==> src/rtl/rx_dphy_lane_if.sv <==
// Lane-side signal bundle for rx_dphy_lane.
// The slave modport is the lane controller.
// The master modport is the analog front end plus the protocol layer facing it.
interface rx_dphy_lane_if;
   logic       LP_Dp;
   logic       LP_Dn;
   logic [7:0] HS_DataIn;
   logic       HSRX_EN;
   logic       RxActiveHS;
   logic       RxSyncHS;
   logic       RxValidHS;
   logic [7:0] RxDataHS;
   logic       ErrSotHS;
   logic       ErrSotSyncHS;
   logic       RxStopState;
   logic [2:0] DphyRxState;

   modport master (
      output LP_Dp, LP_Dn, HS_DataIn,
      input  HSRX_EN, RxActiveHS, RxSyncHS, RxValidHS, RxDataHS,
      input  ErrSotHS, ErrSotSyncHS, RxStopState, DphyRxState
   );

   modport slave (
      input  LP_Dp, LP_Dn, HS_DataIn,
      output HSRX_EN, RxActiveHS, RxSyncHS, RxValidHS, RxDataHS,
      output ErrSotHS, ErrSotSyncHS, RxStopState, DphyRxState
   );
endinterface

==> src/rtl/rx_dphy_lane.sv <==
// MIPI D-PHY receive data-lane controller.
// It decodes LP line states to detect SoT and enables the HS receiver after the settle window.
// It then locks onto the HS sync byte at any bit offset and streams aligned payload until LP-11.
// Optional: define RX_SOT_1BIT_TOL_EN to accept a sync byte with a single bit error.
// A byte accepted that way is flagged on ErrSotHS.
module rx_dphy_lane #(
   parameter int unsigned SETTLE_CYCLES = 4,
   parameter int unsigned SYNC_TIMEOUT  = 16,
   parameter logic [7:0]  SYNC_WORD     = 8'hB8
) (
   input logic           RxByteClk,
   input logic           RxRst,
   rx_dphy_lane_if.slave lane
);

   typedef enum logic [2:0] {
      RxStop   = 3'd0,
      RxHsRqst = 3'd1,
      RxHsPrep = 3'd2,
      RxHsSync = 3'd3,
      RxHsData = 3'd4,
      RxErr    = 3'd5
   } state_e;

   state_e      state_q, state_d;
   logic [7:0]  cnt_q, cnt_d;
   logic [7:0]  prev_q, prev_d;
   logic [2:0]  k_q, k_d;
   logic        hsrx_en_q, hsrx_en_d;
   logic        active_q, active_d;
   logic        sync_q, sync_d;
   logic        valid_q, valid_d;
   logic [7:0]  data_q, data_d;
   logic        err_sot_q, err_sot_d;
   logic        err_sync_q, err_sync_d;
   logic        stop_q, stop_d;

   logic [1:0]  lp;
   logic [15:0] win;
   logic        exact_hit, match_hit, match_err, lock;
   logic [2:0]  exact_k, match_k;

   assign lp  = {lane.LP_Dp, lane.LP_Dn};
   assign win = {lane.HS_DataIn, prev_q};

   // Sync search over all eight bit offsets; descending scan leaves the lowest hit.
   always_comb begin
      exact_hit = 1'b0;
      exact_k   = 3'd0;
      for (int i = 7; i >= 0; i--) begin
         if (win[i +: 8] == SYNC_WORD) begin
            exact_hit = 1'b1;
            exact_k   = 3'(i);
         end
      end
   end

`ifdef RX_SOT_1BIT_TOL_EN
   logic       near_hit;
   logic [2:0] near_k;

   // Single-bit-error fallback, used only when no offset matches exactly.
   always_comb begin
      near_hit = 1'b0;
      near_k   = 3'd0;
      for (int i = 7; i >= 0; i--) begin
         if ($countones(win[i +: 8] ^ SYNC_WORD) == 1) begin
            near_hit = 1'b1;
            near_k   = 3'(i);
         end
      end
   end

   assign match_hit = exact_hit | near_hit;
   assign match_k   = exact_hit ? exact_k : near_k;
   assign match_err = ~exact_hit & near_hit;
`else
   assign match_hit = exact_hit;
   assign match_k   = exact_k;
   assign match_err = 1'b0;
`endif

   // Next state, counters and registered outputs; outputs track the state being entered.
   always_comb begin
      state_d = state_q;
      if (state_q != RxStop && lp == 2'b11) begin
         state_d = RxStop;
      end else begin
         unique case (state_q)
            RxStop:   if (lp == 2'b01) state_d = RxHsRqst;
            RxHsRqst: begin
               if (lp == 2'b00)      state_d = RxHsPrep;
               else if (lp == 2'b10) state_d = RxStop;
            end
            RxHsPrep: if (cnt_q == 8'(SETTLE_CYCLES - 1)) state_d = RxHsSync;
            RxHsSync: begin
               if (match_hit)                             state_d = RxHsData;
               else if (cnt_q == 8'(SYNC_TIMEOUT - 1))    state_d = RxErr;
            end
            RxHsData: state_d = RxHsData;
            RxErr:    state_d = RxErr;
            default:  state_d = RxStop;
         endcase
      end

      // Only the settle and search phases need a counter; it restarts on every state entry.
      if (state_d != state_q || !(state_q inside {RxHsPrep, RxHsSync})) begin
         cnt_d = 8'd0;
      end else begin
         cnt_d = cnt_q + 8'd1;
      end

      lock       = (state_q == RxHsSync) && (state_d == RxHsData);
      prev_d     = lane.HS_DataIn;
      k_d        = lock ? match_k : k_q;
      hsrx_en_d  = state_d inside {RxHsPrep, RxHsSync, RxHsData};
      active_d   = (state_d == RxHsData);
      sync_d     = lock;
      err_sot_d  = lock & match_err;
      err_sync_d = (state_q == RxHsSync) && (state_d == RxErr);
      // The byte sampled while LP-11 arrives is dropped: the burst ends on that edge.
      valid_d    = (state_q == RxHsData) && (state_d == RxHsData);
      data_d     = valid_d ? win[k_q +: 8] : data_q;
      stop_d     = (state_q == RxStop);
   end

   // State and output registers with synchronous reset.
   always_ff @(posedge RxByteClk) begin
      if (RxRst) begin
         state_q    <= RxStop;
         cnt_q      <= 8'd0;
         prev_q     <= 8'd0;
         k_q        <= 3'd0;
         hsrx_en_q  <= 1'b0;
         active_q   <= 1'b0;
         sync_q     <= 1'b0;
         valid_q    <= 1'b0;
         data_q     <= 8'd0;
         err_sot_q  <= 1'b0;
         err_sync_q <= 1'b0;
         stop_q     <= 1'b1;
      end else begin
         state_q    <= state_d;
         cnt_q      <= cnt_d;
         prev_q     <= prev_d;
         k_q        <= k_d;
         hsrx_en_q  <= hsrx_en_d;
         active_q   <= active_d;
         sync_q     <= sync_d;
         valid_q    <= valid_d;
         data_q     <= data_d;
         err_sot_q  <= err_sot_d;
         err_sync_q <= err_sync_d;
         stop_q     <= stop_d;
      end
   end

   assign lane.HSRX_EN      = hsrx_en_q;
   assign lane.RxActiveHS   = active_q;
   assign lane.RxSyncHS     = sync_q;
   assign lane.RxValidHS    = valid_q;
   assign lane.RxDataHS     = data_q;
   assign lane.ErrSotHS     = err_sot_q;
   assign lane.ErrSotSyncHS = err_sync_q;
   assign lane.RxStopState  = stop_q;
   assign lane.DphyRxState  = state_q;

endmodule

==> src/flat_wrapper.sv <==
// flat-port wrapper written by rule: the top's interface ports become plain ports
module rx_dphy_lane_flat 
#(
   parameter int unsigned SETTLE_CYCLES = 4,
   parameter int unsigned SYNC_TIMEOUT  = 16,
   parameter logic [7:0]  SYNC_WORD     = 8'hB8
)
  (RxByteClk, RxRst, lane_LP_Dp, lane_LP_Dn, lane_HS_DataIn, lane_HSRX_EN, lane_RxActiveHS, lane_RxSyncHS, lane_RxValidHS, lane_RxDataHS, lane_ErrSotHS, lane_ErrSotSyncHS, lane_RxStopState, lane_DphyRxState);
  rx_dphy_lane_if lane_i ();
  input logic RxByteClk;
  input logic RxRst;
  input wire logic [$bits(lane_i.LP_Dp)-1:0] lane_LP_Dp;
  input wire logic [$bits(lane_i.LP_Dn)-1:0] lane_LP_Dn;
  input wire logic [$bits(lane_i.HS_DataIn)-1:0] lane_HS_DataIn;
  output wire logic [$bits(lane_i.HSRX_EN)-1:0] lane_HSRX_EN;
  output wire logic [$bits(lane_i.RxActiveHS)-1:0] lane_RxActiveHS;
  output wire logic [$bits(lane_i.RxSyncHS)-1:0] lane_RxSyncHS;
  output wire logic [$bits(lane_i.RxValidHS)-1:0] lane_RxValidHS;
  output wire logic [$bits(lane_i.RxDataHS)-1:0] lane_RxDataHS;
  output wire logic [$bits(lane_i.ErrSotHS)-1:0] lane_ErrSotHS;
  output wire logic [$bits(lane_i.ErrSotSyncHS)-1:0] lane_ErrSotSyncHS;
  output wire logic [$bits(lane_i.RxStopState)-1:0] lane_RxStopState;
  output wire logic [$bits(lane_i.DphyRxState)-1:0] lane_DphyRxState;
  assign lane_i.LP_Dp = lane_LP_Dp;
  assign lane_i.LP_Dn = lane_LP_Dn;
  assign lane_i.HS_DataIn = lane_HS_DataIn;
  assign lane_HSRX_EN = lane_i.HSRX_EN;
  assign lane_RxActiveHS = lane_i.RxActiveHS;
  assign lane_RxSyncHS = lane_i.RxSyncHS;
  assign lane_RxValidHS = lane_i.RxValidHS;
  assign lane_RxDataHS = lane_i.RxDataHS;
  assign lane_ErrSotHS = lane_i.ErrSotHS;
  assign lane_ErrSotSyncHS = lane_i.ErrSotSyncHS;
  assign lane_RxStopState = lane_i.RxStopState;
  assign lane_DphyRxState = lane_i.DphyRxState;
  rx_dphy_lane #(.SETTLE_CYCLES(SETTLE_CYCLES), .SYNC_TIMEOUT(SYNC_TIMEOUT), .SYNC_WORD(SYNC_WORD)) u_core (.RxByteClk(RxByteClk), .RxRst(RxRst), .lane(lane_i));
endmodule
==> config.mk <==
export PLATFORM = asap7
export DESIGN_NAME = rx_dphy_lane_flat
export DESIGN_NICKNAME = d
export VERILOG_FILES = /design/src/rtl/rx_dphy_lane_if.sv /design/src/rtl/rx_dphy_lane.sv /design/src/flat_wrapper.sv
export SDC_FILE = /design/constraint.sdc
export NUM_CORES = 1
export LEC_CHECK = 0
export BUFFER_PORTS_ARGS = -buffer_cell BUFx2_ASAP7_75t_R
export CELL_PAD_IN_SITES_DETAIL_PLACEMENT = 1
export CELL_PAD_IN_SITES_GLOBAL_PLACEMENT = 1
export CORE_MARGIN = 1.5
export CORE_UTILIZATION = 40
export CORNER = BC
export CTS_CLUSTER_SIZE = 28
export DETAILED_ROUTE_END_ITERATION = 10
export GPL_TIMING_DRIVEN = 0
export PLACE_DENSITY_LB_ADDON = 0.25
export SYNTH_ARGS = -nofsm -noshare
export SYNTH_HDL_FRONTEND = slang
export SYNTH_SLANG_ARGS = --single-unit
==> constraint.sdc <==
# times in ps, capacitances in fF
create_clock -name RxByteClk -period 650 [get_ports RxByteClk]
set_clock_uncertainty 20 [all_clocks]
set_input_delay 0 -clock RxByteClk [delete_from_list [all_inputs] [get_ports RxByteClk]]
set_output_delay 0 -clock RxByteClk [all_outputs]
set_load 1 [all_outputs]
==> asap7_excerpts/config.mk <==
# From asap7/config.mk (excerpt)
# A value set with ?= is a default, which the design's own settings replace.
export DONT_USE_CELLS          = *x1p*_ASAP7* *xp*_ASAP7*
export DONT_USE_CELLS          += SDF* ICG*
export IO_PLACER_H             ?= M4
export IO_PLACER_V             ?= M5
export MIN_ROUTING_LAYER       ?= M2
export MIN_CLK_ROUTING_LAYER   ?= M4
export MAX_ROUTING_LAYER       ?= M7
==> asap7_excerpts/tech.lef <==
# From asap7/lef/asap7_tech_1x_201209.lef (excerpt)
LAYER M2
  TYPE ROUTING ;
  DIRECTION HORIZONTAL ;
  WIDTH 0.018 ;
  PITCH 0.045 0.036 ;
END M2
LAYER M3
  TYPE ROUTING ;
  DIRECTION VERTICAL ;
  PITCH 0.036 ;
  WIDTH 0.018 ;
END M3
LAYER M4
  TYPE ROUTING ;
  DIRECTION HORIZONTAL ;
  PITCH 0.048 ;
  WIDTH 0.024 ;
END M4
LAYER M5
  TYPE ROUTING ;
  DIRECTION VERTICAL ;
  PITCH 0.048 ;
  WIDTH 0.024 ;
END M5
LAYER M6
  TYPE ROUTING ;
  DIRECTION HORIZONTAL ;
  PITCH 0.064 ;
  WIDTH 0.032 ;
END M6
LAYER M7
  TYPE ROUTING ;
  DIRECTION VERTICAL ;
  PITCH 0.064 ;
  WIDTH 0.032 ;
  TYPE ROUTING ;
  DIRECTION VERTICAL ;
END M7
# From asap7/lef/asap7sc7p5t_28_R_1x_220121a.lef (excerpt)
SITE asap7sc7p5t
  CLASS CORE ;
  SIZE 0.054 BY 0.270 ;
END asap7sc7p5t
==> asap7_excerpts/setRC.tcl <==
# From asap7/setRC.tcl (excerpt)
# Resistance in kohm and capacitance in fF, per um of wire. Final timing uses extracted values instead.
set_layer_rc -layer M2 -resistance 4.62311E-02 -capacitance 1.84542E-01
set_layer_rc -layer M3 -resistance 3.63251E-02 -capacitance 1.53955E-01
set_layer_rc -layer M4 -resistance 2.03083E-02 -capacitance 1.89434E-01
set_layer_rc -layer M5 -resistance 1.93005E-02 -capacitance 1.71593E-01
set_layer_rc -layer M6 -resistance 1.18619E-02 -capacitance 1.76146E-01
set_layer_rc -layer M7 -resistance 1.25311E-02 -capacitance 1.47030E-01
set_wire_rc -signal -resistance 3.23151E-02 -capacitance 1.73323E-01
set_wire_rc -clock -resistance 5.13971E-02 -capacitance 1.44549E-01
==> asap7_excerpts/cells.lib <==
/* An excerpt, not the whole library; the values are those that the flow read. Cells: for some kinds
   of gate, the type with the most instances after synthesis of run 1. Some cells of the worst setup
   path after layout of run 1 are included. Some of that path's arcs have their delay table, in
   full. Where several tables fit an arc's edges, the slowest sets its delay; tables that set no
   delay on this path are left out. The other tables are samples, cut to their first index points.
   All files have the units and conditions of the first. Other cells, attributes and tables are
   omitted. */
/* asap7/lib/NLDM/asap7sc7p5t_AO_RVT_FF_nldm_211120.lib.gz */
library (asap7sc7p5t_AO_RVT_FF_nldm_211120) {
  delay_model : table_lookup;
  capacitive_load_unit (1,ff);
  leakage_power_unit : "1pW";
  time_unit : "1ps";
  voltage_unit : "1V";
  input_threshold_pct_fall : 50;
  input_threshold_pct_rise : 50;
  nom_temperature : 0;
  nom_voltage : 0.77;
  output_threshold_pct_fall : 50;
  output_threshold_pct_rise : 50;
  slew_lower_threshold_pct_fall : 10;
  slew_lower_threshold_pct_rise : 10;
  slew_upper_threshold_pct_fall : 90;
  slew_upper_threshold_pct_rise : 90;
  operating_conditions (PVT_0P77V_0C) {
    process : 1;
    temperature : 0;
    voltage : 0.77;
  }
  lu_table_template (delay_template_7x7_x1) {
    variable_1 : input_net_transition;
    variable_2 : total_output_net_capacitance;
  }
  cell (AO221x1_ASAP7_75t_R) {
    area : 0.1458;
    pin (Y) {
      direction : output;
      function : "(A1 * A2) + (B1 * B2) + (C)";
      timing () {
        related_pin : "C";
        timing_sense : positive_unate;
        timing_type : combinational;
        when : "(A1 * !A2 * B1 * !B2)";
        cell_fall (delay_template_7x7_x1) {
          index_1 ("5, 10, 20, 40, 80, 160, 320");
          index_2 ("0.72, 1.44, 2.88, 5.76, 11.52, 23.04, 46.08");
          values ( \
            "20.9785, 23.5442, 27.8095, 35.2134, 48.896, 75.6456, 128.899", \
            "22.1031, 24.6781, 28.9409, 36.3468, 50.0355, 76.7738, 130.036", \
            "24.3661, 26.9338, 31.2034, 38.6154, 52.3054, 79.046, 132.306", \
            "28.2095, 30.8302, 35.1951, 42.6487, 56.3436, 83.0767, 136.345", \
            "34.0068, 36.7538, 41.2167, 48.8218, 62.7163, 89.6263, 142.861", \
            "42.6049, 45.5528, 50.1804, 57.9306, 71.8951, 98.8605, 152.445", \
            "55.3827, 58.6774, 63.7571, 71.9128, 86.1203, 113.055, 166.373" \
          );
        }
      }
    }
    pin (A1) {
      direction : input;
      capacitance : 0.524398;
      rise_capacitance : 0.51688;
      fall_capacitance : 0.524398;
    }
    pin (A2) {
      direction : input;
      capacitance : 0.490212;
      rise_capacitance : 0.487368;
      fall_capacitance : 0.490212;
    }
    pin (B1) {
      direction : input;
      capacitance : 0.570435;
      rise_capacitance : 0.570421;
      fall_capacitance : 0.570435;
    }
    pin (B2) {
      direction : input;
      capacitance : 0.537586;
      rise_capacitance : 0.537586;
      fall_capacitance : 0.532511;
    }
    pin (C) {
      direction : input;
      capacitance : 0.534412;
      rise_capacitance : 0.526688;
      fall_capacitance : 0.534412;
    }
  }
}
/* asap7/lib/NLDM/asap7sc7p5t_INVBUF_RVT_FF_nldm_220122.lib.gz */
library (asap7sc7p5t_INVBUF_RVT_FF_nldm_211120) {
  cell (INVx1_ASAP7_75t_R) {
    area : 0.04374;
    leakage_power () {
      value : 32.6162;
    }
    pin (Y) {
      direction : output;
      function : "!A";
    }
    pin (A) {
      direction : input;
      capacitance : 0.683716;
      rise_capacitance : 0.683678;
      fall_capacitance : 0.683716;
    }
  }
}
/* asap7/lib/NLDM/asap7sc7p5t_OA_RVT_FF_nldm_211120.lib.gz */
library (asap7sc7p5t_OA_RVT_FF_nldm_211120) {
  power_lut_template (power_template_7x7_x1) {
    variable_1 : input_transition_time;
    variable_2 : total_output_net_capacitance;
  }
  cell (OA211x2_ASAP7_75t_R) {
    area : 0.11664;
    leakage_power () {
      value : 109.87;
    }
    pin (Y) {
      direction : output;
      function : "(A1 * B * C) + (A2 * B * C)";
      internal_power () {
        related_pin : "C";
        when : "(!A1 * A2 * B)";
        rise_power (power_template_7x7_x1) {
          index_1 ("5, 10");
          index_2 ("1.44, 2.88, 5.76");
          values ( \
            "0.241871, 0.248194, 0.257926", \
            "0.239628, 0.245737, 0.255553" \
          );
        }
      }
    }
    pin (A1) {
      direction : input;
      capacitance : 0.541166;
      rise_capacitance : 0.536639;
      fall_capacitance : 0.541166;
    }
    pin (A2) {
      direction : input;
      capacitance : 0.570419;
      rise_capacitance : 0.570067;
      fall_capacitance : 0.570419;
    }
    pin (B) {
      direction : input;
      capacitance : 0.437017;
      rise_capacitance : 0.437017;
      fall_capacitance : 0.430291;
    }
    pin (C) {
      direction : input;
      capacitance : 0.447261;
      rise_capacitance : 0.447261;
      fall_capacitance : 0.439142;
    }
  }
}
/* asap7/lib/NLDM/asap7sc7p5t_SIMPLE_RVT_FF_nldm_211120.lib.gz */
library (asap7sc7p5t_SIMPLE_RVT_FF_nldm_250407) {
  lu_table_template (delay_template_7x7) {
    variable_1 : input_net_transition;
    variable_2 : total_output_net_capacitance;
  }
  cell (AND2x2_ASAP7_75t_R) {
    area : 0.08748;
    cell_leakage_power : 91.3895;
    leakage_power () {
      value : 91.3895;
    }
    pin (Y) {
      direction : output;
      function : "(A * B)";
    }
    pin (A) {
      direction : input;
      capacitance : 0.565527;
      rise_capacitance : 0.565527;
      fall_capacitance : 0.554236;
    }
    pin (B) {
      direction : input;
      capacitance : 0.577011;
      rise_capacitance : 0.576139;
      fall_capacitance : 0.577011;
    }
  }
  cell (NAND2x1_ASAP7_75t_R) {
    area : 0.08748;
    cell_leakage_power : 73.0228;
    leakage_power () {
      value : 73.0228;
    }
    pin (Y) {
      direction : output;
      function : "(!A) + (!B)";
    }
    pin (A) {
      direction : input;
      capacitance : 1.07898;
      rise_capacitance : 1.07898;
      fall_capacitance : 1.04531;
    }
    pin (B) {
      direction : input;
      capacitance : 1.08055;
      rise_capacitance : 1.07894;
      fall_capacitance : 1.08055;
    }
  }
  cell (OR2x2_ASAP7_75t_R) {
    area : 0.08748;
    pin (Y) {
      direction : output;
      function : "(A) + (B)";
      timing () {
        related_pin : "A";
        timing_sense : positive_unate;
        timing_type : combinational;
        cell_rise (delay_template_7x7) {
          index_1 ("5, 10, 20, 40, 80, 160, 320");
          index_2 ("1.44, 2.88, 5.76, 11.52, 23.04, 46.08, 92.16");
          values ( \
            "14.2837, 16.639, 20.7911, 28.583, 43.8749, 74.3142, 135.1", \
            "15.8444, 18.1936, 22.3534, 30.1464, 45.4442, 75.8885, 136.702", \
            "18.7859, 21.135, 25.2838, 33.0865, 48.3815, 78.8298, 139.64", \
            "23.0483, 25.4439, 29.649, 37.4877, 52.8024, 83.2469, 144.054", \
            "28.7377, 31.2608, 35.5156, 43.3421, 58.6588, 89.1381, 149.949", \
            "36.1603, 38.9041, 43.3287, 51.2177, 66.4324, 96.8967, 157.765", \
            "45.8217, 48.9425, 53.7418, 61.7519, 76.9515, 107.409, 168.211" \
          );
        }
      }
    }
    pin (A) {
      direction : input;
      capacitance : 0.574119;
      rise_capacitance : 0.561511;
      fall_capacitance : 0.574119;
    }
    pin (B) {
      direction : input;
      capacitance : 0.572042;
      rise_capacitance : 0.572042;
      fall_capacitance : 0.571471;
    }
  }
}
/* asap7/lib/NLDM/asap7sc7p5t_SEQ_RVT_FF_nldm_220123.lib */
library (asap7sc7p5t_SEQ_RVT_FF_nldm_220123) {
  power_lut_template (passive_power_template_7x1) {
    variable_1 : input_transition_time;
  }
  cell (DFFHQNx1_ASAP7_75t_R) {
    area : 0.2916;
    leakage_power () {
      value : 150.698;
    }
    pin (QN) {
      direction : output;
      function : "IQN";
    }
    pin (CLK) {
      direction : input;
      capacitance : 0.52201;
      rise_capacitance : 0.517449;
      fall_capacitance : 0.52201;
      internal_power () {
        when : "(!D * !QN)";
        fall_power (passive_power_template_7x1) {
          index_1 ("5, 10");
          values ( \
            "0.729938, 0.724046" \
          );
        }
      }
    }
    pin (D) {
      direction : input;
      capacitance : 0.62135;
      rise_capacitance : 0.62135;
      fall_capacitance : 0.619256;
    }
    ff (IQN,IQNN) {
      clocked_on : "CLK";
      next_state : "!D";
    }
  }
}
Use of the excerpt's cells after synthesis of run 1

Cells by type:

| cell                          | number | area of all instances (um^2) |
|---|---|---|
| DFFHQNx1                      | 36     | 10.498 |
| INVx1                         | 32     | 1.400 |
| OA211x2                       | 21     | 2.449 |
| NAND2x1                       | 20     | 1.750 |
| AND2x2                        | 16     | 1.400 |
| OR2x2                         | 10     | 0.875 |
| AO221x1                       | 3      | 0.437 |
| types not in the excerpt (28) | 121    | 13.166 |
| all cells                     | 259    | 31.974 |

Cell delays on the worst setup path of the routed design of run 1

With extracted wires. A load is pins plus wire; the timer also models wire resistance, so a delay can differ from the table's value at that load.

Path kind: reg2reg
Launch clock arrival: 38.8 ps

Arcs:

| cell     | pins      | edges        | wire delay to the input (ps) | slew at the input (ps) | output load (fF) | cell delay (ps) | output arrival (ps) |
|---|---|---|---|---|---|---|---|
| DFFHQNx1 | CLK to QN | rise to fall | 0.0                          | 25.9                   | 7.92             | 60.8            | 99.6 |
| INVx5    | A to Y    | fall to rise | 1.1                          | 51.0                   | 4.04             | 12.6            | 113.3 |
| OR2x2    | A to Y    | rise to rise | 0.3                          | 15.8                   | 1.87             | 18.2            | 131.8 |
| AOI221x1 | B1 to Y   | rise to fall | 0.1                          | 9.3                    | 4.22             | 25.6            | 157.6 |
| OA211x2  | C to Y    | fall to fall | 0.1                          | 56.5                   | 0.84             | 42.8            | 200.4 |
| AO221x1  | C to Y    | fall to fall | 0.1                          | 10.5                   | 1.50             | 24.9            | 225.4 |
| AND3x4   | C to Y    | fall to fall | 0.2                          | 12.8                   | 7.97             | 26.1            | 251.7 |
| AND2x4   | A to Y    | fall to fall | 2.0                          | 17.4                   | 0.65             | 16.7            | 270.4 |

Data arrival time: 270.5 ps
Data required time: 670.7 ps
Slack: 400.2 ps

==> results list, run 1 <==
- In this run, CTS created clock tree buffers numbering 5.
- In the routed design, unresolved DRC markers number 0.
- Outcome: finished clean
- Final Hold Viols: 0
* Max-cap viol count: 0
* Mapped Area: 31.97 um^2
- Synth-to-layout area growth: 23.89%
- Rows: 32
- Startpoint of the most critical setup path: u_core.lane.DphyRxState[2]
* Boundary Pins: 30
- Final ANT Viol Nets: 0
- Setup Crit Path Kind: flip-flop to flip-flop
- Synthesis Warnings: 1
* Average size of a mapped cell: 0.1235 um^2
* Setup slack after placement: 404.3 ps
- DRC violation total after the first TritonRoute iteration: 41
- Weighted congestion at the end of routability-driven global placement: 0.5374
* Required time of the worst setup path: 671 ps
- The multi-input combinational cells in the finished layout cover a total of 18.90 um^2.
- The routed layout has 2504 vias.
- The analysis attributes to cell leakage a power of 26.28 nW.
- Startpoint of the lowest-slack hold path: lane_LP_Dn
- Core box area: 76.98 um^2
* Ratio of routed vias to standard cells: 6.260
- For this block, the routed nets add up to 661 um of wire.
- Count of distinct cell types in the synthesized netlist: 35
- In this run the number of H-tree levels came out at 2.
- Setup repair after global routing missed its margin: no
- Number of synthesized register bits: 36
* GR Util All Layers: 5.843%
- Launch point of the worst reg-to-reg path: u_core.lane.DphyRxState[2]
- Worst hold-check path type: input port to flip-flop
* Layout fillers: 560
* Setup Total Neg Slack: 0 ps
- The sequential cells in the finished layout cover a total of 10.50 um^2.
* Cell total after placement: 351
- Port Buf Inserts: 28
* Overall die area: 142.6 um^2
- The via count of the first global-routing pass is 2460.
* Power per standard cell area: 4360 nW/um^2
- In the global route stage, M4 resource usage came out at 1.574%.
* Cells after Synth: 259
- Clk Tree Root Cell: BUFx2
* Inserted Diodes: 0
- Data on the critical path arrives at its endpoint at 270 ps.
- M2 layer usage reported by global route: 12.93%
* Max Fanout on Critical Path: 8
- In the final design database the tool counted 347 nets.
- Total count of max-transition violations in the final report: 0
- M2 is the most crowded layer.
- Peak VDD IR: 943.0 uV
* Routed len/inst: 1.653 um
- Startpoint Class: flip-flop
* Slew at the pin closest to its max-slew limit: 56.50 ps
- Chip height: 11.94 um
* Half-perimeter wire length after placement: 498 um
- Before antenna repair, the detailed router went through 2 iterations.
* Critical path endpoint category: flip-flop
* Post-layout minimum cycle time: 249.8 ps
* Final Worst Setup Slack: 400.2 ps
- TritonCTS built the clock tree.
- Post-CTS Repair Setup Buffers: 0
- GR M3 Demand/Resource: 12.19%
* Share of final-layout standard cells stronger than drive strength 1: 53.27%
- Count of endpoints failing setup in the final report: 0
- Sequential area share after synthesis: 32.83%
- Summed over all layers, the global routing overflow is 0.
- The clock passes through at most 2 buffers.
- Fmax: 4.004 GHz
- Excluding fillers, the count of instances in the completed layout stands at 400.
* Clock-pin slew on the worst setup and hold paths: 26 ps
- Total number of clock tree sinks: 36
* Die width: 11.94 um
* Initial core utilization: 41.53%
- The later pin in the worst-skew pair is clocked with a latency of 40 ps.
- Entering global routing, the biggest net connects 12 pins.
- Net Count, Synth: 271
- First-pass GRT wire length: 1094 um
* Max transition margin: 82.34%
- Fraction of the cycle the final worst path needs: 38.42%
-- sequential cells by signal (all words and copies together), names as in the netlist --
| register | flops |
|---|---|
| u_core.lane.RxActiveHS | 1 |
| u_core.lane.RxValidHS | 1 |
| u_core.k_q | 3 |
| u_core.lane.RxStopState | 1 |
| u_core.lane.HSRX_EN | 1 |
| u_core.lane.RxDataHS | 8 |
| u_core.lane.DphyRxState | 3 |
| u_core.lane.ErrSotSyncHS | 1 |
| u_core.cnt_q | 8 |
| u_core.prev_q | 8 |
| u_core.lane.RxSyncHS | 1 |
-- final cells by class --
| class | count | area share [%] |
|---|---|---|
| sequential | 36 | 26.50 |
| clock inverter | 1 | 0.1840 |
| tie | 1 | 0.1104 |
| timing repair buffer | 69 | 12.70 |
| clock buffer | 7 | 1.693 |
| buffer | 11 | 2.245 |
| inverter | 35 | 4.159 |
| tap | 64 | 4.711 |
| multi-input combinational | 176 | 47.70 |
-- cell usage after synthesis --
master    number  share of area (%)
BUFx6f         1               0.46
DFFHQNx1      36                 33
AO21x1        12                3.3
NOR2x1         6                1.6
OR5x1          1               0.36
OR3x2          2               0.64
TIELOx1        1               0.14
INVx2          1               0.18
OAI21x1       12                4.4
AND5x1         1               0.36
AND5x2         1               0.91
NAND2x1       20                5.5
INVx1         32                4.4
AND3x2         4                1.3
AND2x2        16                4.4
AND3x1         6                1.6
OR4x1          1               0.32
OA21x2        13                4.1
AOI21x1        1               0.36
AOI211x1       6                3.3
AND4x1         7                2.2
AND2x4         5                2.3
AND4x2        11                4.0
OA211x2       21                7.7
AND3x4         1               0.64
INVx4          1               0.27
BUFx3          1               0.27
OR2x2         10                2.7
OR3x1         11                3.0
INVx5          1               0.32
AOI221x1       1               0.64
BUFx2          9                2.1
OR2x6          1               0.55
XOR2x2         3                1.5
AO221x1        3                1.4
-- placed cells by master, fill, tap and decap left out, drive strengths merged --
master / instances
OR3: 13
AOI21: 1
AND2: 21
AO21: 12
BUF: 87
OR2: 11
OA211: 21
OR4: 1
AND5: 2
TIELO: 1
OAI21: 12
AO221: 3
DFFHQN: 36
AND4: 18
AND3: 11
XOR2: 3
AOI221: 1
OR5: 1
INV: 36
NAND2: 20
AOI211: 6
OA21: 13
NOR2: 6
-- path summary, 6_finish.rpt --
| path | endpoint | slack (ps) | cells after the start |
|---|---|---|---|
| worst max-delay path | u_core.cnt_q[4] | 400 | 7 |
| worst min-delay path | u_core.lane.DphyRxState[1] | 1 | 6 |
| worst min register to register | u_core.lane.RxDataHS[5] | 21 | 1 |
| worst max register to register | u_core.cnt_q[4] | 400 | 7 |
-- worst max-delay path: stages, from the launching register on --
cell and delay (ps):
DFFHQNx1 61, INVx5 13, OR2x2 18, AOI221x1 26, OA211x2 43, AO221x1 25, AND3x4 26, AND2x4 17
-- metal layers --
| layer | up-vias | wire (um) |
|---|---|---|
| M5 | 0 | 19 |
| M2 | 1338 | 277 |
| M3 | 92 | 322 |
| M1 | 1055 | - |
| M7 | - | 0 |
| M6 | 0 | 0 |
| M4 | 19 | 42 |
-- timing repair --
action | 4_1_cts | 5_1_grt
hold endpoints to repair | 24 | 0
setup endpoints to repair | 0 | 0
gates resized for setup | 0 | 0
hold buffers | 41 | 0
-- stage by stage --
| stage | cell area, um^2 | hold WS (ps) | total power [mW] | utilization, % |
|---|---|---|---|---|
| 2_1_floorplan | 31.97 | -17.85 | 0.1111 | - |
| 3_3_place_gp | 35.88 | -6.193 | 0.1172 | 46.61 |
| 3_5_place_dp | 35.88 | -6.060 | 0.1175 | 46.61 |
| 4_1_cts | 39.61 | 0.5663 | 0.1732 | 51.46 |
| 5_1_grt | 39.61 | 0.7594 | 0.1768 | 51.46 |
| 6_report | 39.61 | 1.377 | 0.1727 | 51.46 |
-- report_power, final --
group / internal (mW) / switching (mW) / total, mW
combinational: 0.0170 / 0.0154 / 0.0324
clock: 0.0236 / 0.0296 / 0.0532
sequential: 0.0851 / 0.00203 / 0.0871
-- logic make-up (layout without fill, tap and decap cells) --
kind of cell,after synthesis,in the layout,synth area share (%)
and+or+nand+nor,104,104,32.47
AOI/OAI and AO/OA,69,69,25.13
buffers and inverters,46,123,7.934
DFF,36,36,32.83
xor gates and xnor gates,3,3,1.505
other,1,1,0.1368
(Power assumes the default switching activity.)
==> run 2, diff against run 1 <==
--- a/config.mk
+++ b/config.mk
@@ -5,6 +5,7 @@
 export SDC_FILE = /design/constraint.sdc
 export NUM_CORES = 1
 export LEC_CHECK = 0
+export ABC_AREA = 1
 export BUFFER_PORTS_ARGS = -buffer_cell BUFx2_ASAP7_75t_R
 export CELL_PAD_IN_SITES_DETAIL_PLACEMENT = 1
 export CELL_PAD_IN_SITES_GLOBAL_PLACEMENT = 1
==> constraint.sdc (replaced) <==
# times in ps, capacitances in fF
create_clock -name RxByteClk -period 220 [get_ports RxByteClk]
set_clock_uncertainty 20 [all_clocks]
set_input_delay 0 -clock RxByteClk [delete_from_list [all_inputs] [get_ports RxByteClk]]
set_output_delay 0 -clock RxByteClk [all_outputs]
set_load 1 [all_outputs]
==> run 2 against run 1 <==
  * Critical endpoint is now u_core.cnt_q[3]
  * Utilization decreased by 1.5 points
  * The flow now finishes with violations (setup timing)
  * Critical path depth rose by 5
  * Register-to-register slack worse by 440 ps
  * Via count rose by 14%
  * Sequential power grew to 2.9 times the previous value
  * Worst setup slack got worse by 440 ps
  * Largest cell class unchanged
  * Die area increased by 21%
  * Critical path type unchanged
==> results list, run 2 <==
- CTS H-Tree Depth: 2 (unchanged)
- The placement-stage cell area came to 45.23 um^2 (was 35.88 um^2).
- The source of the worst hold timing path is lane_HS_DataIn[1] (was lane_LP_Dn).
* First-pass GRT wire length: 1311 um (was 1094 um)
- The number of top-level pins is 30 (unchanged).
- Ratio of routed vias to standard cells: 5.576 (was 6.260)
- Post-detailed-route DRC marker count: 0 (unchanged)
- The startpoint of the worst register-to-register path was u_core.prev_q[7] (was u_core.lane.DphyRxState[2]).
* Slew at the pin closest to its max-slew limit: 70.19 ps (was 56.50 ps)
* Mapped Area: 41.29 um^2 (was 31.97 um^2)
* Hold Path Stages: 6 (unchanged)
- Cell type with the highest aggregate area in the netlist: DFFHQNx1 (unchanged)
* Leakage Power: 32.89 nW (was 26.28 nW)
* Number of cell instances on the worst register-to-register path: 12 (was 7)
- Reg-to-reg slack, setup: -37 ps (was 400 ps)
* Max transition margin: 78.07% (was 82.34%)
* Most common library cells after synthesis: NOR2x1, NAND2x1, INVx1 (was DFFHQNx1, INVx1, OA211x2)
* Fmax: 3.896 GHz (was 4.004 GHz)
- The share of synthesized flip-flops with an asynchronous set or reset is 0% (unchanged).
- Clock tree buffer depth: 2 (unchanged)
* Post-layout minimum cycle time: 256.7 ps (was 249.8 ps)
- The final worst setup slack came to -36.65 ps (was 400.2 ps).
- Core box area: 100.9 um^2 (was 76.98 um^2)
- Synth-to-layout area growth: 22.14% (was 23.89%)
* Largest net degree at the start of global routing: 12 (unchanged)
- Inserted Diodes: 0 (unchanged)
* Congestion Overflow GR: 0 (unchanged)
* Arrival time worst endpoint: 269 ps (was 270 ps)
- Setup repair after global routing missed its margin: yes (was no).
- The number of input and output port buffers inserted came to 23 (was 28).
- The checks that failed: setup timing.
* Half-perimeter wire length after placement: 604.4 um (was 498 um)
- Count of distinct cell types in the synthesized netlist: 30 (was 35)
- Worst hold-check path type: input port to flip-flop (unchanged)
- The post-route standard cell area excluding fillers is 50.43 um^2 (was 39.61 um^2).
- TritonCTS clock tree: built (unchanged)
* Sum of internal, switching and leakage power: 0.5124 mW (was 0.1727 mW)
- Total number of clock tree sinks: 36 (unchanged)
- Top FF cell, synth: DFFHQNx1 (unchanged)
- The maximum net fanout on the critical path was 7 (was 8).
- The via count of the first global-routing pass is 2869 (was 2460).
- The most common cell after layout, fill and taps aside was BUFx2 (unchanged).
- Outcome: finished, violations left (was finished clean).
- Leading cell types by total area after synthesis: DFFHQNx1, NOR2x1, NAND2x1 (was DFFHQNx1, OA211x2, NAND2x1)
* Final ANT Viol Nets: 0 (unchanged)
- Via count of the routed design: 2844 (was 2504)
- The worst path required time is 232 ps (was 671 ps).
- Final Hold Viols: 0 (unchanged)
* Most frequent cell after synthesis: NOR2x1 (was DFFHQNx1)
- Number of CTS-inserted buffers: 5 (unchanged)
* Setup Total Neg Slack: -723.5 ps (was 0 ps)
* Net Count, Synth: 362 (was 271)
* Area share of the largest cell type after synthesis: 25.42% (was 32.83%)
* Endpoint of the most critical register-to-register path: u_core.cnt_q[3] (was u_core.cnt_q[4])
- The sequential cell area fraction in the yosys report is 25.42% (was 32.83%).
- The final setup violation count is 26 (was 0).
- The power density relative to cell area came to 10160 nW/um^2 (was 4360 nW/um^2).
* Hold Crit Endpoint: u_core.prev_q[1] (was u_core.lane.DphyRxState[1])
- Pre-Repair DR Iteration Count: 3 (was 2)
- The max-slew violation count was 0 (unchanged).
- Commonest cells after routing, fill and taps aside: BUFx2, NOR2x1, NAND2x1 (was BUFx2, DFFHQNx1, INVx1).
* Clk Tree Root Cell: BUFx2 (unchanged)
* Startpoint Class: flip-flop (unchanged)
- Fraction of the cycle the final worst path needs: 116.7% (was 38.42%)
- Number of synthesized register bits: 36 (unchanged)
* Total wirelength of the detailed-routed design: 762 um (was 661 um)
- The yosys synthesis warning count was 1 (unchanged).
- Overall die area: 173.2 um^2 (was 142.6 um^2)
- The die span in x came to 13.16 um (was 11.94 um).
- The worst-skew pair later-pin latency was 39 ps (was 40 ps).
* Initial core utilization: 40.93% (was 41.53%)
- Weighted congestion at the end of routability-driven global placement: 0.5329 (was 0.5374)
- The die span in y came to 13.16 um (was 11.94 um).
* Max-cap viol count: 0 (unchanged)
* Cells after Synth: 350 (was 259)
- Peak VDD IR: 3405 uV (was 943.0 uV)
* Rows: 37 (was 32)
* DRC violation total after the first TritonRoute iteration: 43 (was 41)
- The routed wire length per instance was 1.494 um (was 1.653 um).
- The category of the worst setup path capture point was a flip-flop (unchanged).
- Clock-pin slew on the worst setup and hold paths: 27 ps (was 26 ps)
* Average size of a mapped cell: 0.1180 um^2 (was 0.1235 um^2)
- Share of final-layout standard cells stronger than drive strength 1: 40.83% (was 53.27%)
* Core occupancy in the finished layout: 49.99% (was 51.46%)
- The critical setup path kind was flip-flop to flip-flop (unchanged).
* GR Util All Layers: 5.573% (was 5.843%)
* Fin nets: 447 (was 347)
run 2: changes by cell type in the layout (fill, tap and decap cells not counted), moves of 10 or more:
cell     change
BUFx3       +11
OR3x1       -11
NAND2x1     +22
NAND2x2     +14
NOR2x1      +37
AND4x2      -11
OA211x2     -21
AO21x1      +16
NOR2x2      +20
OR2x2       -10
NAND3x1     +11
AOI21x1     +16
run 2: repair_timing:
action / 4_1_cts / 5_1_grt
setup buffers: 9 / 4
hold endpoints to repair: 26 / 0
hold buffers: 41 / 0
resized for setup: 0 / 5
cloned: 0 / 1
setup endpoints to repair: 24 / 26
pin swaps: 25 / 9
run 2: worst max-delay path by stage:
stage                           startpoint                      end  cells after the start
after floorplan           u_core.prev_q[7]          u_core.cnt_q[1]                     12
after global placement    u_core.prev_q[7]  u_core.lane.RxDataHS[5]                     13
after detailed placement  u_core.prev_q[7]          u_core.cnt_q[6]                     12
after CTS                 u_core.prev_q[7]          u_core.cnt_q[3]                     12
after global routing      u_core.prev_q[7]          u_core.cnt_q[5]                     12
final                     u_core.prev_q[7]          u_core.cnt_q[3]                     12
run 2: cell families (layout without fill, tap and decap cells):
logic type / Yosys count / count (layout) / synth area share [%]
simple gates: 163 / 163 / 41.84
compound gates: 75 / 75 / 19.42
buf+inv: 69 / 155 / 10.88
flops: 36 / 36 / 25.42
xor+xnor: 6 / 6 / 2.331
other cells: 1 / 1 / 0.1059
run 2: final cells by class:
| class | instances | area [um^2] |
|---|---|---|
| Fill cell | 748 | 50.45 |
| Multi-Input combinational cell | 244 | 26.51 |
| Sequential cell | 36 | 10.53 |
| Timing Repair Buffer | 78 | 6.007 |
| Inverter | 51 | 2.552 |
| Tap cell | 74 | 2.158 |
| Buffer | 18 | 1.968 |
| Clock buffer | 7 | 0.5978 |
| Clock inverter | 1 | 0.07290 |
| Tie cell | 1 | 0.04374 |
run 2: report_power, final:
part	switching [mW]	total (mW)	internal, mW
combinational	0.0625	0.117	0.0543
sequential	0.00566	0.254	0.248
clock	0.0864	0.141	0.0550
run 2: per-layer routing:
metal	wire [um]	track usage [%]
M2	329	12.90
M3	375	11.25
M4	41	1.373
M5	15	1.388
M6	0	0
M7	0	0
run 2: metrics by stage:
step,setup WS (ps),instances,hold WS (ps)
2_1_floorplan,-26.68,350,-20.07
3_3_place_gp,-43.65,447,-5.807
3_5_place_dp,-44.07,447,-5.918
4_1_cts,-40.16,505,1.166
5_1_grt,-45.61,510,3.089
6_report,-36.65,510,2.763
run 2: critical path, cell delays in order (launching register included):
cell,delay (ps)
DFFHQNx2,62
INVx4,13
NAND2x2,11
NOR2x2,10
NAND2x1,7
NAND2x1,13
NOR2x2,14
NAND2x2,13
OAI21x1,12
NAND2x1,10
XOR2x2,29
NAND2x2,21
NOR2x2,10
==> run 3, diff against run 2 <==
--- a/config.mk
+++ b/config.mk
@@ -5,7 +5,6 @@
 export SDC_FILE = /design/constraint.sdc
 export NUM_CORES = 1
 export LEC_CHECK = 0
-export ABC_AREA = 1
 export BUFFER_PORTS_ARGS = -buffer_cell BUFx2_ASAP7_75t_R
 export CELL_PAD_IN_SITES_DETAIL_PLACEMENT = 1
 export CELL_PAD_IN_SITES_GLOBAL_PLACEMENT = 1
==> run 3 against run 2 <==
  * The flow still finishes with violations (setup timing)
  * First-iteration DRC count increased by 28%
  * Power decreased by 1.3%
  * Largest power group unchanged
  * Worst setup slack improved by 29 ps
  * Routed wire length decreased by 9.3%
==> results list, run 3 (synthesis results as in run 1) <==
- Outcome: finished, violations left (unchanged).
- Violations in the final reports: setup timing (unchanged)
- Vias in the first global route: 2574 (was 2869)
* Half-perimeter wire length after placement: 490.1 um (was 604.4 um)
* Total number of clock tree sinks: 36 (unchanged)
- The clock input transition at the sequential cells of the worst setup and hold paths came to 26 ps (was 27 ps).
* TritonCTS clock tree: built (unchanged)
* Initial core utilization: 41.53% (was 40.93%)
- The die span in y is 11.94 um (was 13.16 um).
- Cell class contributing the biggest share of worst-path delay: simple AND/OR/NAND/NOR gates (unchanged)
- The biggest cell delay along the critical path was 42 ps (was 62 ps).
* Core occupancy in the finished layout: 53.88% (was 49.99%)
- Crit path buffers/inverters: 2 (was 1)
- The number of nets with antenna violations after routing is 0 (unchanged).
- Clk Tree Root Cell: BUFx2 (unchanged)
- Core box area: 76.98 um^2 (was 100.9 um^2)
* Fmax: 4.400 GHz (was 3.896 GHz)
- Slew at the pin closest to its max-slew limit: 45.72 ps (was 70.19 ps)
* Ratio of routed vias to standard cells: 6.150 (was 5.576)
* Post-layout minimum cycle time: 227.3 ps (was 256.7 ps)
* Routed len/inst: 1.645 um (was 1.494 um)
- The buffer levels on the longest clock path came to 2 (unchanged).
- Max Fanout on Critical Path: 10 (was 7)
- Critical-path cell with the highest stage delay: DFFHQNx1 (was DFFHQNx2)
- The worst-case register-to-register setup slack came to -7 ps (was -37 ps).
* M3 Routed Length: 342 um (was 375 um)
- Largest net degree at the start of global routing: 12 (unchanged)
* CTS H-Tree Depth: 2 (unchanged)
- Commonest cells after routing, fill and taps aside: BUFx2, DFFHQNx1, INVx1 (was BUFx2, NOR2x1, NAND2x1).
* Endpoint of the most critical register-to-register path: u_core.cnt_q[2] (was u_core.cnt_q[3])
- The number of input and output port buffers inserted is 28 (was 23).
- The final antenna diode count was 0 (unchanged).
- Max transition margin: 85.71% (was 78.07%)
* Power per standard cell area: 12200 nW/um^2 (was 10160 nW/um^2)
* Hold Path Stages: 6 (unchanged)
- The synthesis-to-finish area growth came to 29.73% (was 22.14%).
- Startpoint of the most critical setup path: u_core.lane.DphyRxState[0] (was u_core.prev_q[7])
- Share of final-layout standard cells stronger than drive strength 1: 57.87% (was 40.83%)
- The number of fill cells in the layout was 598 (was 748).
* Setup Crit Path Kind: flip-flop to flip-flop (unchanged)
* First-pass GRT wire length: 1142 um (was 1311 um)
- Overall die area: 142.6 um^2 (was 173.2 um^2)
- Crit path cell chain: BUFx6f, AND3x2, NOR2x2, BUFx3, NOR2x1, AO221x1, AND3x4, AND3x2 (was INVx4, NAND2x2, NOR2x2, NAND2x1, NAND2x1, NOR2x2, NAND2x2, OAI21x1, NAND2x1, XOR2x2, NAND2x2, NOR2x2)
* Cell total after placement: 351 (was 447)
* Via count of the routed design: 2583 (was 2844)
* Number of CTS-inserted buffers: 5 (unchanged)
- Peak VDD IR: 2885 uV (was 3405 uV)
* DRC violation total after the first TritonRoute iteration: 55 (was 43)
- Setup repair after global routing missed its margin: yes (unchanged).
- Finished Layout Cells: 420 (was 510)
* Required time of the worst setup path: 232 ps (about the same)
- The final worst setup slack was -7.275 ps (was -36.65 ps).
- Congestion Overflow GR: 0 (unchanged)
* Startpoint Class: flip-flop (unchanged)
- The detailed-router iteration count before antenna repair was 4 (was 3).
* Max-cap viol count: 0 (unchanged)
- The number of top-level pins is 30 (unchanged).
- Most frequent standard cell in the layout excluding fill and tap cells: BUFx2 (unchanged)
* Worst path most repeated cell: AND3x2
* Worst hold-check path type: input port to flip-flop (unchanged)
- The leakage power is 28.71 nW (was 32.89 nW).
- Number of cell instances on the worst register-to-register path: 8 (was 12)
- The startpoint of the worst register-to-register path is u_core.lane.DphyRxState[0] (was u_core.prev_q[7]).
* Rows: 32 (was 37)
- Critical path endpoint category: flip-flop (unchanged)
* Routed length on M2: 275 um (was 329 um)
* Hold Crit Endpoint: u_core.lane.DphyRxState[1] (was u_core.prev_q[1])
- Insertion delay to the later sink of the worst-skew pair: 39 ps (about the same)
- The hold violation total from the final report came to 0 (unchanged).
* Total wirelength of the detailed-routed design: 691 um (was 762 um)
- The source of the worst hold timing path was lane_LP_Dn (was lane_HS_DataIn[1]).
* Setup Total Neg Slack: -33.90 ps (was -723.5 ps)
- The max-slew violation count was 0 (unchanged).
* Fin nets: 367 (was 447)
* Weighted congestion at the end of routability-driven global placement: 0.5367 (was 0.5329)
- The final critical-path share of the clock period is 103.3% (was 116.7%).
- The die span in x came to 11.94 um (was 13.16 um).
- Count of endpoints failing setup in the final report: 11 (was 26)
- The arrival time reported for the critical path endpoint came to 239 ps (was 269 ps).
- GR Util All Layers: 6.159% (was 5.573%)
* Routed wire length on M4: 49 um (was 41 um)
* Post-detailed-route DRC marker count: 0 (unchanged)
==> run 3: cell type report <==
cell class	count	area [um^2]	share of cell area (%)
repair buffers	89	6.809	16.41
tie cells	1	0.04374	0.1054
well taps	64	1.866	4.499
flip-flops and latches	36	10.54	25.41
multi-input cells	176	18.98	45.76
clock buffers	7	0.5978	1.441
inverters	35	1.662	4.007
plain buffers	11	0.9040	2.179
clock inverters	1	0.07290	0.1757
==> run 3: worst register-to-register path: cells and delay by family, from the launching register on <==
kind | cells | stage delay [ps]
AND/OR/NAND/NOR | 5 | 101
flip-flops | 1 | 42
buffers and inverters | 2 | 34
AO/OA/AOI/OAI | 1 | 24
==> run 3: per-stage QoR <==
step	instance area (um^2)	setup WS, ps	power [mW]	hold slack, ps
floorplan	32.08	-4.831	0.3287	-17.85
global placement	35.98	-18.67	0.3469	-6.233
detailed placement	35.98	-18.62	0.3473	-6.036
CTS	41.13	-6.510	0.5035	0.5226
global route	41.48	-13.03	0.5191	2.086
finish	41.48	-7.275	0.5059	3.191
==> run 3: worst max path at each step <==
stage	end	depth (start not counted)
2_1_floorplan	u_core.cnt_q[2]	7
3_3_place_gp	u_core.cnt_q[2]	7
3_5_place_dp	u_core.cnt_q[2]	7
4_1_cts	u_core.cnt_q[2]	7
5_1_grt	u_core.cnt_q[2]	7
6_report	u_core.cnt_q[2]	8
==> run 3: what timing repair did <==
item / 4_1_cts / 5_1_grt
pin swaps: 9 / 7
endpoints found under the hold margin: 24 / 0
hold buffers: 43 / 0
setup buffers: 15 / 3
resized for setup: 2 / 3
endpoints found under the setup margin: 18 / 18
==> run 3: routing by layer <==
layer	track usage (%)	part of all wire [%]
M2	13.20	40
M3	13.08	49
M4	1.517	7.1
M5	1.975	3.5
M6	0	0
M7	0	0
==> run 3: where the power goes <==
part | total [mW] | switching [mW] | internal, mW | leakage, nW
combinational | 0.106 | 0.0486 | 0.0569 | 22.3
sequential | 0.257 | 0.00542 | 0.252 | 5.99
clock | 0.143 | 0.0883 | 0.0550 | 0.440
